**src/rtl/inst_fetch_pkg.sv**
```systemverilog
// Shared definitions for the instruction fetch stage: FSM encoding and the reset NOP word.
package inst_fetch_pkg;

    typedef enum logic [1:0] {
        S_REQ  = 2'd0,
        S_HOLD = 2'd1,
        S_ERR  = 2'd2
    } fetch_state_t;

    // addi x0, x0, 0
    localparam logic [31:0] INST_NOP = 32'h0000_0013;

    function automatic logic word_aligned(input logic [1:0] lsb);
        return lsb == 2'b00;
    endfunction

endpackage

```
**src/rtl/fetch_watchdog.sv**
```systemverilog
// Wait-cycle watchdog for the fetch request: counts cycles without an ack and flags expiry.
module fetch_watchdog #(
    parameter int MAX_WAIT = 16
) (
    input  logic clk,
    input  logic rst,
    input  logic clear,
    input  logic enable,
    output logic expired
);

    localparam int CW = $clog2(MAX_WAIT + 2);
    localparam logic [CW-1:0] LAST = (MAX_WAIT > 0) ? CW'(MAX_WAIT - 1) : '0;

    logic [CW-1:0] count;

    always_ff @(posedge clk) begin
        if (rst) begin
            count <= '0;
        end else if (clear) begin
            count <= '0;
        end else if (enable) begin
            count <= count + CW'(1);
        end
    end

    // Fires on the MAX_WAIT-th consecutive un-acked cycle, so the error registers one edge later.
    assign expired = (MAX_WAIT > 0) && enable && !clear && (count == LAST);

endmodule

```
**src/rtl/inst_fetch.sv**
```systemverilog
// Instruction fetch stage: owns the PC, fetches words over req/ack and presents them
// to decode over valid/ready, with redirect support and a stalled-memory watchdog.
module inst_fetch
    import inst_fetch_pkg::*;
#(
    parameter int              XLEN     = 32,
    parameter logic [XLEN-1:0] RESET_PC = '0,
    parameter int              MAX_WAIT = 16
) (
    input  logic            clk,
    input  logic            rst,
    output logic            imem_req,
    output logic [XLEN-1:0] imem_addr,
    input  logic            imem_ack,
    input  logic [31:0]     imem_rdata,
    input  logic            redirect,
    input  logic [XLEN-1:0] redirect_pc,
    output logic            out_valid,
    input  logic            out_ready,
    output logic [31:0]     out_inst,
    output logic [XLEN-1:0] out_pc,
    output logic [6:0]      out_opcode,
    output logic [2:0]      out_funct3,
    output logic [6:0]      out_funct7,
    output logic            fetch_err
);

    fetch_state_t    state;
    logic [XLEN-1:0] pc;
    logic [XLEN-1:0] pend_pc;
    logic            pend_valid;
    logic            redirect_bad;
    logic            wd_clear;
    logic            wd_enable;
    logic            wd_expired;

    assign redirect_bad = redirect && !word_aligned(redirect_pc[1:0]);
    assign wd_enable    = (state == S_REQ) && !imem_ack;
    assign wd_clear     = (state != S_REQ) || imem_ack;

    fetch_watchdog #(
        .MAX_WAIT (MAX_WAIT)
    ) u_watchdog (
        .clk     (clk),
        .rst     (rst),
        .clear   (wd_clear),
        .enable  (wd_enable),
        .expired (wd_expired)
    );

    always_ff @(posedge clk) begin
        if (rst) begin
            state      <= S_REQ;
            pc         <= RESET_PC;
            pend_pc    <= '0;
            pend_valid <= 1'b0;
            out_valid  <= 1'b0;
            out_inst   <= INST_NOP;
            out_pc     <= '0;
            fetch_err  <= 1'b0;
        end else begin
            case (state)
                S_REQ: begin
                    if (redirect_bad) begin
                        fetch_err  <= 1'b1;
                        pend_valid <= 1'b0;
                        state      <= S_ERR;
                    end else if (wd_expired) begin
                        fetch_err  <= 1'b1;
                        state      <= S_ERR;
                    end else if (imem_ack) begin
                        // A redirect seen during this request makes the returned word stale.
                        if (redirect) begin
                            pc <= redirect_pc;
                        end else if (pend_valid) begin
                            pc <= pend_pc;
                        end else begin
                            out_inst  <= imem_rdata;
                            out_pc    <= pc;
                            out_valid <= 1'b1;
                            pc        <= pc + XLEN'(4);
                            state     <= S_HOLD;
                        end
                        pend_valid <= 1'b0;
                    end else if (redirect) begin
                        pend_valid <= 1'b1;
                        pend_pc    <= redirect_pc;
                    end
                end
                S_HOLD: begin
                    if (redirect_bad) begin
                        fetch_err <= 1'b1;
                        out_valid <= 1'b0;
                        state     <= S_ERR;
                    end else if (redirect) begin
                        out_valid <= 1'b0;
                        pc        <= redirect_pc;
                        state     <= S_REQ;
                    end else if (out_ready) begin
                        out_valid <= 1'b0;
                        state     <= S_REQ;
                    end
                end
                S_ERR: begin
                    out_valid <= 1'b0;
                end
                default: begin
                    out_valid <= 1'b0;
                    fetch_err <= 1'b1;
                    state     <= S_ERR;
                end
            endcase
        end
    end

    assign imem_req   = (state == S_REQ) && !rst;
    assign imem_addr  = pc;
    assign out_opcode = out_inst[6:0];
    assign out_funct3 = out_inst[14:12];
    assign out_funct7 = out_inst[31:25];

endmodule

```
**config.mk**
```make
export PLATFORM = asap7
export DESIGN_NAME = inst_fetch
export DESIGN_NICKNAME = d
export VERILOG_FILES = /design/src/rtl/inst_fetch_pkg.sv /design/src/rtl/fetch_watchdog.sv /design/src/rtl/inst_fetch.sv
export SDC_FILE = /design/constraint.sdc
export NUM_CORES = 1
export LEC_CHECK = 0
export ABC_CLOCK_PERIOD_IN_PS = 420
export BUFFER_PORTS_ARGS = -buffer_cell BUFx2_ASAP7_75t_R
export CORE_MARGIN = 3
export CORE_UTILIZATION = 50
export CORNER = TC
export DETAILED_ROUTE_END_ITERATION = 8
export GPL_ROUTABILITY_DRIVEN = 0
export PLACE_DENSITY = 0.87
export SLEW_MARGIN = 10
export SYNTH_ARGS = -nofsm -noshare
export SYNTH_HDL_FRONTEND = slang
export SYNTH_HIERARCHICAL = 1
export SYNTH_MINIMUM_KEEP_SIZE = 0
export SYNTH_SLANG_ARGS = --single-unit
```
**constraint.sdc**
```tcl
# times in ps, capacitances in fF
create_clock -name clk -period 420 [get_ports clk]
set_input_delay 42 -clock clk [delete_from_list [all_inputs] [get_ports clk]]
set_output_delay 42 -clock clk [all_outputs]
set_load 1 [all_outputs]
```
# After elaboration in Yosys (flattened, before gate mapping)
# Index checks and enable logic that the tools add are counted.
# W data, S select, Z words.
# op_classes
n_reduce_logical	23
addsub	2
n_shift	0
order_cmp	0
n_mul	0
div	0
n_mux	34
bitwise	6
n_eq_ne	17
# op_table
op	count
$mux W32	7
$pmux W32 S2	1
$add A32 B3 Y32 const B	1
$ne A2 B2 Y1 const B	9
$reduce_and A6 Y1	3
$mux W2	8
$mux W1	15
$ne A4 B3 Y1 const B	3
$reduce_and A5 Y1	2
$not A1 Y1	6
$pmux W2 S3	1
$reduce_and A3 Y1	2
$add A5 B1 Y5 const B	1
$eq A5 B4 Y1 const B	1
$logic_and A1 B1 Y1	5
$logic_not A1 Y1	4
$logic_not A2 Y1	2
$ne A4 B4 Y1 const B	1
$reduce_bool A2 Y1	2
$ne A3 B2 Y1 const B	1
$pmux W1 S3	1
$reduce_bool A3 Y1	1
$eq A2 B1 Y1 const B	1
$eq A2 B2 Y1 const B	1
other kinds (3)	3
# totals
ramBits	0
inputBits	69
word_cells	91
n_memories	0
romBits	0
latchBits	0
register_bits	138

# Logic depth before layout (Yosys ltp)
# Gate-level depths: netlist of the first run.
# logic_depth
ltp_word	8
ltp_mapped	13

# Hierarchy
# The synthesis of the first run kept the hierarchy.
# by_module_without_submodules
mod	area_each_um2	cells_each	seq_area_each_um2	instances
inst_fetch	96.767	790	38.783	1
fetch_watchdog	3.266	24	1.458	1

# Least setup slack after synthesis of the first run
# No wires, ideal clock.
# synth_path
path_type	register to register
from	register state[0]
to	register pc[29] (netlist: imem_addr[29])
t_required_ps	401.4
period_less_slack_ps	416.0
arrival_ps	397.4
path_stages_with_launch	14
path_buffers	2
slack_ps	4.0
setup_ps	18.6
cell_sequence	DFFHQNx1 -> BUFx3 -> NAND2x1 -> NOR2x1 -> INVx3 -> OR5x2 -> OR3x1 -> INVx2 -> OA21x2 -> OR3x1 -> BUFx2 -> OR3x1 -> OA211x2 -> OA21x2
# synth_via
word_cells_on_any_way	16
# synth_rtl
item	line_no	rtl
from (decl)	inst_fetch.sv:28	fetch_state_t state;
from (signal assigned)	inst_fetch.sv:53	state <= S_REQ;
from (signal assigned)	inst_fetch.sv:67	state <= S_ERR;
from (signal assigned)	inst_fetch.sv:70	state <= S_ERR;
$logic_not A2 Y1	inst_fetch.sv:38	assign wd_enable = (state == S_REQ) && !imem_ack;
$logic_and A1 B1 Y1	inst_fetch.sv:38	
via wd_enable	inst_fetch.sv:34	logic wd_enable;
$logic_and A1 B1 Y1 (2 in a row)	fetch_watchdog.sv:28	assign expired = (MAX_WAIT > 0) && enable && !clear && (count == LAST);
via wd_expired	inst_fetch.sv:35	logic wd_expired;
$ne A2 B2 Y1 (no line)	--	
$reduce_and A6 Y1 (no line)	--	
to (signal assigned)	inst_fetch.sv:74	pc <= redirect_pc;
to (signal assigned)	inst_fetch.sv:76	pc <= pend_pc;
to (signal assigned)	inst_fetch.sv:81	pc <= pc + XLEN'(4);
to (decl)	inst_fetch.sv:29	logic [XLEN-1:0] pc;
# The timed path passes the listed nets, and every way through them passes these cells.
# A chain may end at the register's enable or synchronous reset.

# Final worst setup path of the first run
# layout_path
from	register state[1]
to	register pc[6] (netlist: imem_addr[6])
# The elaborated chain is that of the path after synthesis.

==> metrics.txt, run 1 <==
outcome complete, no violations; TritonCTS clock tree done; worst min-delay path class in2reg; headroom to the max-slew limit 0.5087; number of placed I/O pins ~190; final core area utilization 0.6248; minimum hold slack just under 6 ps; Fin. Hold Viols 0; starting density of the core 0.5154; final total negative setup slack 0 ps; cell row count 51; top post-synthesis cells by area DFFHQNx1_ASAP7_75t_R 40%, OA211x2_ASAP7_75t_R 14%, NAND2x1_ASAP7_75t_R 7.1%; core area 194.1 sq um; Critical R2R Launch state[1]$_SDFFE_PP0P_; Worst Hold Depth 2; antenna viol nets, final 0; clock period minus worst slack 411.7 ps; Cell Area, Placed around 110 sq um; count of state elements after synthesis around 140; fraction of the cycle the final worst path needs 0.9803; chip width slightly above 20 microns; wire per inst about 2.4 microns; library cells used by synthesis 32; sort of element at the start of the critical path flop; # diodes 0; hold path endpoint fetch_err$_SDFFE_PP0P_; global-route usage over all layers 0.07466; number of slew-limit violations in the final report 0; worst setup skew after layout between 5 and 6 ps; CTS clk-pin slew, worst paths approximately 16 ps; number of iterations in the first detailed-routing pass 4; vias in the first global route around 7000; number of cells traversed by the worst register-to-register path 12; Crit Path Category reg2reg; clock latency on the worst-skew pair between 80 and 90 ps; final instance area about 120 sq um; wirelength, routed roughly 2.6 mm; floorplan die height between 20 and 25 microns; post-DR vias/cell 7.176; Residual DRC 0; CTS root buffer BUFx4_ASAP7_75t_R; Slowest cell on crit path DFFHQNx1_ASAP7_75t_R; worst ir drop on vdd between 0.002 and 0.003 V; pin count of the biggest net entering global routing 70; maximum clock insertion buffer count 2; Worst Setup Slack, final 8.264 ps; count of max-cap constraint violations 0; data arrival time of the worst path roughly 490 ps; endpoint of the worst register-to-register path imem_addr[6]$_SDFFE_PP0P_; First DRT Iteration DRCs 211; HPWL reported at the end of detailed placement 1.947 mm; Yosys top cell area share 0.4023; post-synth top area cell DFFHQNx1_ASAP7_75t_R; number of instances in the synthesized netlist 814; share of post-route cells with drive strength above 1 0.4785; Syn Area/Cell between 0.1 and 0.15 sq um; final setup violating endpoints 0; CP Max Fanout 34; worst slew pin tran 157.2 ps; unrepaired setup endpoints after global routing no; power per unit of standard cell area ~8900 nW/um^2; origin of the worst min-delay path rst; leak pwr 116.1 nW; Fmax 2429 MHz; wire length of the first global-routing pass 3.861 mm; H-tree lvl count 4; worst reg2reg setup slack roughly 8.3 ps; total congestion overflow 0; sink count of the clock tree 138; detailed-route via count roughly 8000; sequence of cells on the critical path NAND2x1 > NOR2x1 > INVx3 > OR5x2 > OR3x1 > INVx2 > OA21x2 > NOR3x1 > BUFx6f > OA211x2 > AO21x1 > AND2x2; required time of the critical path around 500 ps; Crit path largest cell delay between 60 and 70 ps; DP Worst Slack about 24 ps; sequential area share after synthesis 0.4023; Synth-to-Final Area Change 21.22%; total of buffers placed on input and output ports 184; Die ar. between 400 and 500 sq um; total number of nets in the final design ~1100; post-synthesis instance area between 100 and 150 sq um; kind of capture point of the worst setup path flop; number of buffers created by CTS 17; warnings from Yosys 33; net count after synthesis between 800 and 900
## what timing repair did
| action | 4_1_cts | 5_1_grt |
|---|---|---|
| endpoints found under the hold margin | 35 | 1 |
| resized for setup | 0 | 0 |
| hold buffers | 33 | 1 |
| setup buffers | 0 | 0 |
## Yosys cell counts
| master | count |
|---|---|
| OA21x2_ASAP7_75t_R | 26 |
| INVx2_ASAP7_75t_R | 1 |
| OR4x1_ASAP7_75t_R | 20 |
| INVx3_ASAP7_75t_R | 1 |
| OR4x2_ASAP7_75t_R | 1 |
| OA211x2_ASAP7_75t_R | 118 |
| OR3x1_ASAP7_75t_R | 40 |
| AO32x1_ASAP7_75t_R | 9 |
| AND2x4_ASAP7_75t_R | 1 |
| OR5x2_ASAP7_75t_R | 1 |
| AOI21x1_ASAP7_75t_R | 7 |
| AND2x2_ASAP7_75t_R | 7 |
| NAND2x1_ASAP7_75t_R | 81 |
| AND4x1_ASAP7_75t_R | 3 |
| XNOR2x2_ASAP7_75t_R | 11 |
| OAI21x1_ASAP7_75t_R | 17 |
| BUFx3_ASAP7_75t_R | 3 |
| INVx1_ASAP7_75t_R | 121 |
| BUFx6f_ASAP7_75t_R | 1 |
| BUFx2_ASAP7_75t_R | 78 |
| AO221x1_ASAP7_75t_R | 7 |
| NOR3x1_ASAP7_75t_R | 1 |
| AND3x1_ASAP7_75t_R | 15 |
| XNOR2x1_ASAP7_75t_R | 1 |
| AOI22x1_ASAP7_75t_R | 1 |
| AO21x1_ASAP7_75t_R | 30 |
| AOI211x1_ASAP7_75t_R | 3 |
| AO22x1_ASAP7_75t_R | 1 |
| NOR2x1_ASAP7_75t_R | 26 |
| DFFHQNx1_ASAP7_75t_R | 138 |
| OR5x1_ASAP7_75t_R | 3 |
| OR2x2_ASAP7_75t_R | 41 |
## sequential cells by signal (all words and copies together) (netlist names)
signal            count
imem_addr            32
out_inst             32
out_pc               32
pend_pc              32
u_watchdog/count      5
state                 2
fetch_err             1
out_valid             1
pend_valid            1
## per-stage QoR
stage / cells / total power (W)
2_1_floorplan: 814 / 0.0005642
3_3_place_gp: 1037 / 0.0006120
3_5_place_dp: 1037 / 0.0006138
4_1_cts: 1102 / 0.001081
5_1_grt: 1103 / 0.001100
6_report: 1103 / 0.001076
## power by group
group	internal, W	switching (W)	total, W
clock network	0.000310	0.000160	0.000470
registers	0.000423	0.0000165	0.000440
logic	0.0000858	0.0000809	0.000167
## kinds of logic (layout without fill, tap and decap cells)
kind of cell,count (synthesis),after routing,share of synthesized area
xor gates and xnor gates,12,12,0.01938
DFF,138,138,0.4023
buffers and inverters,205,392,0.1151
AOI/OAI and AO/OA,219,219,0.2470
and+or+nand+nor,240,240,0.2161
## cells in the final DEF, fill, tap and decap left out, drive strengths merged
master	instances
AND2	8
AND3	15
AND4	3
AO21	30
AO22	1
AO221	7
AO32	9
AOI21	7
AOI211	3
AOI22	1
BUF	265
DFFHQN	138
INV	127
NAND2	81
NOR2	26
NOR3	1
OA21	26
OA211	118
OAI21	17
OR2	41
OR3	40
OR4	21
OR5	4
XNOR2	12
## worst max-delay path, delay by kind of cell, from the launching register on
family / cells / cell delay, ps
simple gates: 6 / 169
compound gates: 3 / 100
buf+inv: 3 / 62
flops: 1 / 62
## per-layer routing
| layer | up-vias | GRT usage | wire length (microns) | share of wire |
|---|---|---|---|---|
| M5 | 0 | 0.03580 | 191 | 0.073 |
| M7 | - | 0 | 0 | 0 |
| M4 | 122 | 0.04153 | 365 | 0.14 |
| M3 | 573 | 0.1308 | 1095 | 0.42 |
| M6 | 0 | 0 | 0 | 0 |
| M2 | 4136 | 0.1605 | 948 | 0.36 |
| M1 | 3084 | - | - | - |
## worst max path at each step
stage	from	end	slack, ps	cells after the start
global placement	state[1]$_SDFFE_PP0P_	imem_addr[6]$_SDFFE_PP0P_	28	12
detailed placement	state[1]$_SDFFE_PP0P_	imem_addr[6]$_SDFFE_PP0P_	24	12
floorplan	state[0]$_SDFFE_PP0P_	imem_addr[29]$_SDFFE_PP0P_	4	13
finish	state[1]$_SDFFE_PP0P_	imem_addr[6]$_SDFFE_PP0P_	8	12
CTS	state[1]$_SDFFE_PP0P_	imem_addr[6]$_SDFFE_PP0P_	18	12
global route	state[1]$_SDFFE_PP0P_	imem_addr[6]$_SDFFE_PP0P_	2	12
## final cells by class
type,count,area [sq um]
Sequential cell,138,40.26
Clock inverter,4,0.3208
Clock buffer,28,6.153
Inverter,123,5.438
Timing Repair Buffer,237,17.85
Multi-Input combinational cell,471,48.27
Tap cell,102,2.974
Fill cell,1005,72.81
No activity file was read; power rests on OpenSTA's default activity.
==> inputs of run 2 (changes only) <==
Settings changed: CORE_UTILIZATION 50 to 51, CTS_BUF_LIST set to BUFx4_ASAP7_75t_R, PLACE_DENSITY 0.87 to 0.8.
==> metrics.txt, run 2 (same netlist as run 1, synthesis figures left out) <==
TritonCTS clock tree done (unchanged); HPWL reported at the end of detailed placement 1.999 mm (was 1.947 mm); sequential standard cell area 40.26 sq um (unchanged); number of instances in the placed design 1041 (was 1037); number of fillers in the final layout 1044 (was 1005); kind of capture point of the worst setup path flop (unchanged); combinational share of power 0.199 (was 0.155); total number of nets in the final design 1059 (was 1057); First DRT Iteration DRCs 250 (was 211); wire length of the first global-routing pass 3.878 mm (was 3.861 mm); share of post-route cells with drive strength above 1 0.4816 (was 0.4785); post-DR vias/cell 7.111 (was 7.176); number of iterations in the first detailed-routing pass 4 (unchanged); number of placed I/O pins 185 (unchanged); number of buffers created by CTS 17 (unchanged); final total negative setup slack 0 ps (unchanged); data arrival time of the worst path 474 ps (was 488 ps); power per unit of standard cell area 7154 nW/um^2 (was 8876 nW/um^2); post-route M2 wirelength 980 microns (was 948 microns); CP Max Fanout 69 (was 34); Sw Share 0.2969 (was 0.2390); worst slew pin tran 145.4 ps (was 157.2 ps); pin count of the biggest net entering global routing 70 (unchanged); routed length on M3 1.108 mm (was 1.095 mm); sink count of the clock tree 138 (unchanged); Worst Setup Slack, final 6.887 ps (was 8.264 ps); vias in the first global route 7026 (was 7027); share of total power in sequential cells 0.515 (was 0.408); starting density of the core 0.5319 (was 0.5154); unrepaired setup endpoints after global routing no (unchanged); Die ar. 400.2 sq um (was 405.8 sq um); wirelength, routed 2.587 mm (was 2.601 mm); total of buffers placed on input and output ports 184 (unchanged); cell row count 50 (was 51); area occupied by multi-input gates 48.35 sq um (was 48.27 sq um); M4 wire length 326 microns (was 365 microns); clock latency on the worst-skew pair 75 ps (was 84 ps); worst setup skew after layout 4.965 ps (was 5.618 ps); Setup Fix Bufs, Post-CTS 0 (unchanged); Residual DRC 0 (unchanged); detailed-route via count 7843 (was 7915); maximum clock insertion buffer count 2 (unchanged); Int Power 0.0005949 W (was 0.0008189 W); clock power share 0.286 (was 0.437); total congestion overflow 0 (unchanged); CTS clk-pin slew, worst paths 25 ps (was 16 ps); sort of element at the start of the critical path flop (unchanged); floorplan die height 20.01 microns (was 20.14 microns); count of max-cap constraint violations 0 (unchanged); chip width 20.01 microns (was 20.14 microns); Synth-to-Final Area Change 18.26% (was 21.22%); leading cell type in the layout, fill and taps excluded BUFx2_ASAP7_75t_R (unchanged); # diodes 0 (unchanged); final non-filler cell total 1103 (unchanged); clock period minus worst slack 413.1 ps (was 411.7 ps); antenna viol nets, final 0 (unchanged); Cell Area, Placed 113.1 sq um (was 112.3 sq um); number of slew-limit violations in the final report 0 (unchanged); Crit Path Category reg2reg (unchanged); required time of the critical path 481 ps (was 497 ps); fraction of the cycle the final worst path needs 0.9836 (was 0.9803); worst ir drop on vdd 0.002307 V (was 0.002987 V); Fmax 2421 MHz (was 2429 MHz); minimum hold slack 7.844 ps (was 5.867 ps); global-route usage over all layers 0.07519 (was 0.07466); core area 188.1 sq um (was 194.1 sq um); outcome complete, no violations (unchanged); CTS root buffer BUFx4_ASAP7_75t_R (unchanged); DP Worst Slack 15.71 ps (was 24.05 ps); worst reg2reg setup slack 7 ps (was 8 ps); final setup violating endpoints 0 (unchanged); worst min-delay path class in2reg (unchanged); final instance area 118.3 sq um (was 121.3 sq um); most frequent cells in the layout 214 x BUFx2_ASAP7_75t_R, 137 x DFFHQNx1_ASAP7_75t_R, 120 x INVx1_ASAP7_75t_R (was 219 x BUFx2_ASAP7_75t_R, 137 x DFFHQNx1_ASAP7_75t_R, 120 x INVx1_ASAP7_75t_R); headroom to the max-slew limit 0.5458 (was 0.5087); Switching Power 0.0002512 W (was 0.0002573 W); Fin. Hold Viols 0 (unchanged); leak pwr 111.0 nW (was 116.1 nW); wire per inst 2.345 microns (was 2.358 microns); H-tree lvl count 4 (unchanged)
run 2: cell types whose count changed in the layout (fill, tap and decap cells not counted), sizes merged:
cell	before	now
INV	127	138
BUF	265	256
run 2: worst paths after layout:
| path | startpoint | end | depth (start not counted) |
|---|---|---|---|
| setup reg to reg | state[1]$_SDFFE_PP0P_ | out_pc[7]$_SDFFE_PP0P_ | 11 |
| hold reg to reg | fetch_err$_SDFFE_PP0P_ | fetch_err$_SDFFE_PP0P_ | 1 |
| setup / recovery | state[1]$_SDFFE_PP0P_ | out_pc[7]$_SDFFE_PP0P_ | 11 |
| hold / removal | imem_rdata[1] | out_inst[1]$_SDFFE_PP1P_ | 3 |
run 2: layout make-up:
cell class              count  share of cell area
well taps                 100             0.02465
flip-flops and latches    138              0.3403
clock buffers              17             0.01467
multi-input cells         471              0.4087
inverters                 123             0.04597
repair buffers            239              0.1553
clock inverters            15             0.01048
run 2: stage by stage:
| step | util | total power, W |
|---|---|---|
| 5_1_grt | 0.6290 | 0.0008712 |
| 2_1_floorplan | - | 0.0005642 |
| 3_3_place_gp | 0.6012 | 0.0006151 |
| 6_report | 0.6290 | 0.0008463 |
| 3_5_place_dp | 0.6012 | 0.0006163 |
| 4_1_cts | 0.6286 | 0.0008509 |
run 2: timing repair:
action,CTS,global route
endpoints found under the hold margin,30,0
setup endpoints to repair,0,3
hold buffers,30,0
resized for setup,0,2
run 2: per-layer routing:
| layer | global-route usage | vias up | share of wire |
|---|---|---|---|
| M7 | 0 | - | 0 |
| M2 | 0.1647 | 4111 | 0.38 |
| M1 | - | 3089 | - |
| M5 | 0.03310 | 2 | 0.066 |
| M6 | 0 | 0 | 0 |
| M4 | 0.03762 | 123 | 0.13 |
| M3 | 0.1342 | 518 | 0.43 |
run 2: critical path: stages, from the launching register on:
cell and delay [ps]:
DFFHQNx1_ASAP7_75t_R 60, NAND2x1_ASAP7_75t_R 15, NOR2x1_ASAP7_75t_R 23, INVx3_ASAP7_75t_R 14, OR5x2_ASAP7_75t_R 58, OR3x1_ASAP7_75t_R 35, INVx2_ASAP7_75t_R 18, NOR2x1_ASAP7_75t_R 20
AND4x1_ASAP7_75t_R 25, BUFx6f_ASAP7_75t_R 31, NAND2x1_ASAP7_75t_R 29, OA211x2_ASAP7_75t_R 31
run 2: power by group through the flow:
stage | sequential (W) | combinational, W | clock, W
finish | 0.000435 | 0.000168 | 0.000242
global route | 0.000437 | 0.000178 | 0.000256
CTS | 0.000435 | 0.000170 | 0.000246
detailed placement | 0.000452 | 0.000165 | 0
global placement | 0.000452 | 0.000163 | 0
floorplan | 0.000448 | 0.000116 | 0
==> inputs of run 3 (changes only) <==
Settings changed: BUFFER_PORTS_ARGS -buffer_cell BUFx2_ASAP7_75t_R to unset, CORE_UTILIZATION 51 to 59, DONT_BUFFER_PORTS set to 1.
==> metrics.txt, run 3 (same netlist as run 1, synthesis figures left out) <==
launching instance or port of the critical path state[1]$_SDFFE_PP0P_ (unchanged); total of buffers placed on input and output ports 0 (was 184); core area 164.5 sq um (was 188.1 sq um); combinational share of power 0.172 (was 0.199); number of iterations in the first detailed-routing pass 4 (unchanged); worst slew pin tran 221.2 ps (was 145.4 ps); wirelength, routed 2.576 mm (was 2.587 mm); number of placed I/O pins 185 (unchanged); post-DR vias/cell 7.822 (was 7.111); Int Power 0.0005702 W (was 0.0005949 W); wire length of the first global-routing pass 3.736 mm (was 3.878 mm); kind of capture point of the worst setup path flop (unchanged); Cell Area, Placed 98.55 sq um (was 113.1 sq um); Fmax 2422 MHz (was 2421 MHz); Sw Share 0.2940 (was 0.2969); number of fillers in the final layout 842 (was 1044); worst reg2reg setup slack 7 ps (about the same); worst min-delay path class in2reg (unchanged); Fin. Hold Viols 0 (unchanged); pin count of the biggest net entering global routing 60 (was 70); antenna viol nets, final 0 (unchanged); Worst setup endpoint imem_addr[6]$_SDFFE_PP0P_ (was out_pc[7]$_SDFFE_PP0P_); data arrival time of the worst path 484 ps (was 474 ps); unrepaired setup endpoints after global routing no (unchanged); fraction of the cycle the final worst path needs 0.9832 (was 0.9836); most frequent cells in the layout 137 x DFFHQNx1_ASAP7_75t_R, 120 x INVx1_ASAP7_75t_R, 118 x OA211x2_ASAP7_75t_R (was 214 x BUFx2_ASAP7_75t_R, 137 x DFFHQNx1_ASAP7_75t_R, 120 x INVx1_ASAP7_75t_R); CTS clk-pin slew, worst paths 24 ps (was 25 ps); floorplan die height 19.02 microns (was 20.01 microns); Residual DRC 0 (unchanged); share of total power in sequential cells 0.541 (was 0.515); Setup Fix Bufs, Post-CTS 0 (unchanged); final instance area 108.5 sq um (was 118.3 sq um); # diodes 0 (unchanged); clock power share 0.287 (was 0.286); Switching Power 0.0002375 W (was 0.0002512 W); leak pwr 98.22 nW (was 111.0 nW); endpoint of the worst register-to-register path imem_addr[6]$_SDFFE_PP0P_ (was out_pc[7]$_SDFFE_PP0P_); power per unit of standard cell area 7445 nW/um^2 (was 7154 nW/um^2); Die ar. 361.8 sq um (was 400.2 sq um); vias in the first global route 6695 (was 7026); starting density of the core 0.6082 (was 0.5319); chip width 19.02 microns (was 20.01 microns); leading cell type in the layout, fill and taps excluded DFFHQNx1_ASAP7_75t_R (was BUFx2_ASAP7_75t_R); TritonCTS clock tree done (unchanged); worst ir drop on vdd 0.002377 V (was 0.002307 V); detailed-route via count 7603 (was 7843); worst setup skew after layout 5.306 ps (was 4.965 ps); HPWL reported at the end of detailed placement 1.860 mm (was 1.999 mm); number of slew-limit violations in the final report 0 (unchanged); final total negative setup slack 0 ps (unchanged); Critical R2R Launch state[1]$_SDFFE_PP0P_ (unchanged); share of post-route cells with drive strength above 1 0.4055 (was 0.4816); total congestion overflow 0 (unchanged); First DRT Iteration DRCs 195 (was 250); Synth-to-Final Area Change 8.468% (was 18.26%); number of buffers created by CTS 17 (unchanged); clock latency on the worst-skew pair 76 ps (was 75 ps); sink count of the clock tree 138 (unchanged); maximum clock insertion buffer count 2 (unchanged); CTS root buffer BUFx4_ASAP7_75t_R (unchanged); final setup violating endpoints 0 (unchanged); Crit Path Category reg2reg (unchanged); count of max-cap constraint violations 0 (unchanged); H-tree lvl count 4 (unchanged); required time of the critical path 491 ps (was 481 ps); headroom to the max-slew limit 0.3086 (was 0.5458); number of cells traversed by the worst register-to-register path 12 (was 11); cell row count 47 (was 50); total number of nets in the final design 936 (was 1059); global-route usage over all layers 0.08146 (was 0.07519); sort of element at the start of the critical path flop (unchanged); outcome complete, no violations (unchanged); clock period minus worst slack 412.9 ps (was 413.1 ps); CP Max Fanout 34 (was 69); wire per inst 2.650 microns (was 2.345 microns)
-- run 3: changes by cell type in the layout (fill, tap and decap cells not counted), sizes merged --
cell | before | now
BUF | 256 | 133
INV | 138 | 136
-- run 3: metal layers --
| metal | GRT usage | wire (microns) |
|---|---|---|
| M7 | 0 | 0 |
| M6 | 0 | 0 |
| M5 | 0.03219 | 158 |
| M4 | 0.05047 | 402 |
| M3 | 0.1537 | 1172 |
| M2 | 0.1636 | 842 |
-- run 3: area by class of cell --
cell class	instances	area [sq um]	area share
multi-input combinational	471	48.27	0.4449
sequential	138	40.26	0.3710
timing repair buffer	116	9.054	0.08345
inverter	123	5.438	0.05012
tap	94	2.741	0.02526
clock buffer	17	1.735	0.01599
clock inverter	13	1.006	0.009272
-- run 3: power by group through the flow --
stage / logic, W / clock network (W) / registers [W]
floorplan: 0.000116 / 0 / 0.000448
global placement: 0.000121 / 0 / 0.000452
detailed placement: 0.000123 / 0 / 0.000453
CTS: 0.000135 / 0.000232 / 0.000437
global route: 0.000147 / 0.000244 / 0.000438
finish: 0.000139 / 0.000232 / 0.000437
-- run 3: timing repair --
action,in CTS,in global routing
resized for setup,0,0
hold buffers,68,31
hold endpoints to repair,61,31
-- run 3: worst min-delay path by stage --
stage	cells past startpoint	start	endpoint
finish	4	redirect_pc[0]	pend_valid$_SDFFE_PP0P_
global route	3	redirect	state[0]$_SDFFE_PP0P_
detailed placement	1	rst	pend_valid$_SDFFE_PP0P_
floorplan	1	fetch_err$_SDFFE_PP0P_	fetch_err$_SDFFE_PP0P_
CTS	4	redirect_pc[0]	pend_valid$_SDFFE_PP0P_
global placement	1	rst	pend_valid$_SDFFE_PP0P_
-- run 3: metrics by stage --
stage	hold WS [ps]	worst slack [ps]	utilization	power [W]	cells
after detailed placement	38.14	21.23	0.5992	0.0005758	843
after floorplan	51.93	4.000	-	0.0005642	814
after CTS	0.9500	16.37	0.6460	0.0008033	941
final	1.649	7.064	0.6598	0.0008078	972
after global placement	38.18	25.38	0.5992	0.0005735	843
after global routing	0.07763	2.415	0.6598	0.0008286	972
-- run 3: critical path, cell delays in order (launching register included) --
cell and delay, ps:
DFFHQNx1_ASAP7_75t_R 65, NAND2x1_ASAP7_75t_R 17, NOR2x1_ASAP7_75t_R 23, INVx3_ASAP7_75t_R 15
OR5x2_ASAP7_75t_R 59, OR3x1_ASAP7_75t_R 35, INVx2_ASAP7_75t_R 18, OA21x2_ASAP7_75t_R 28
NOR3x1_ASAP7_75t_R 17, BUFx6f_ASAP7_75t_R 32, OA211x2_ASAP7_75t_R 49, AO21x1_ASAP7_75t_R 23
AND2x2_ASAP7_75t_R 19
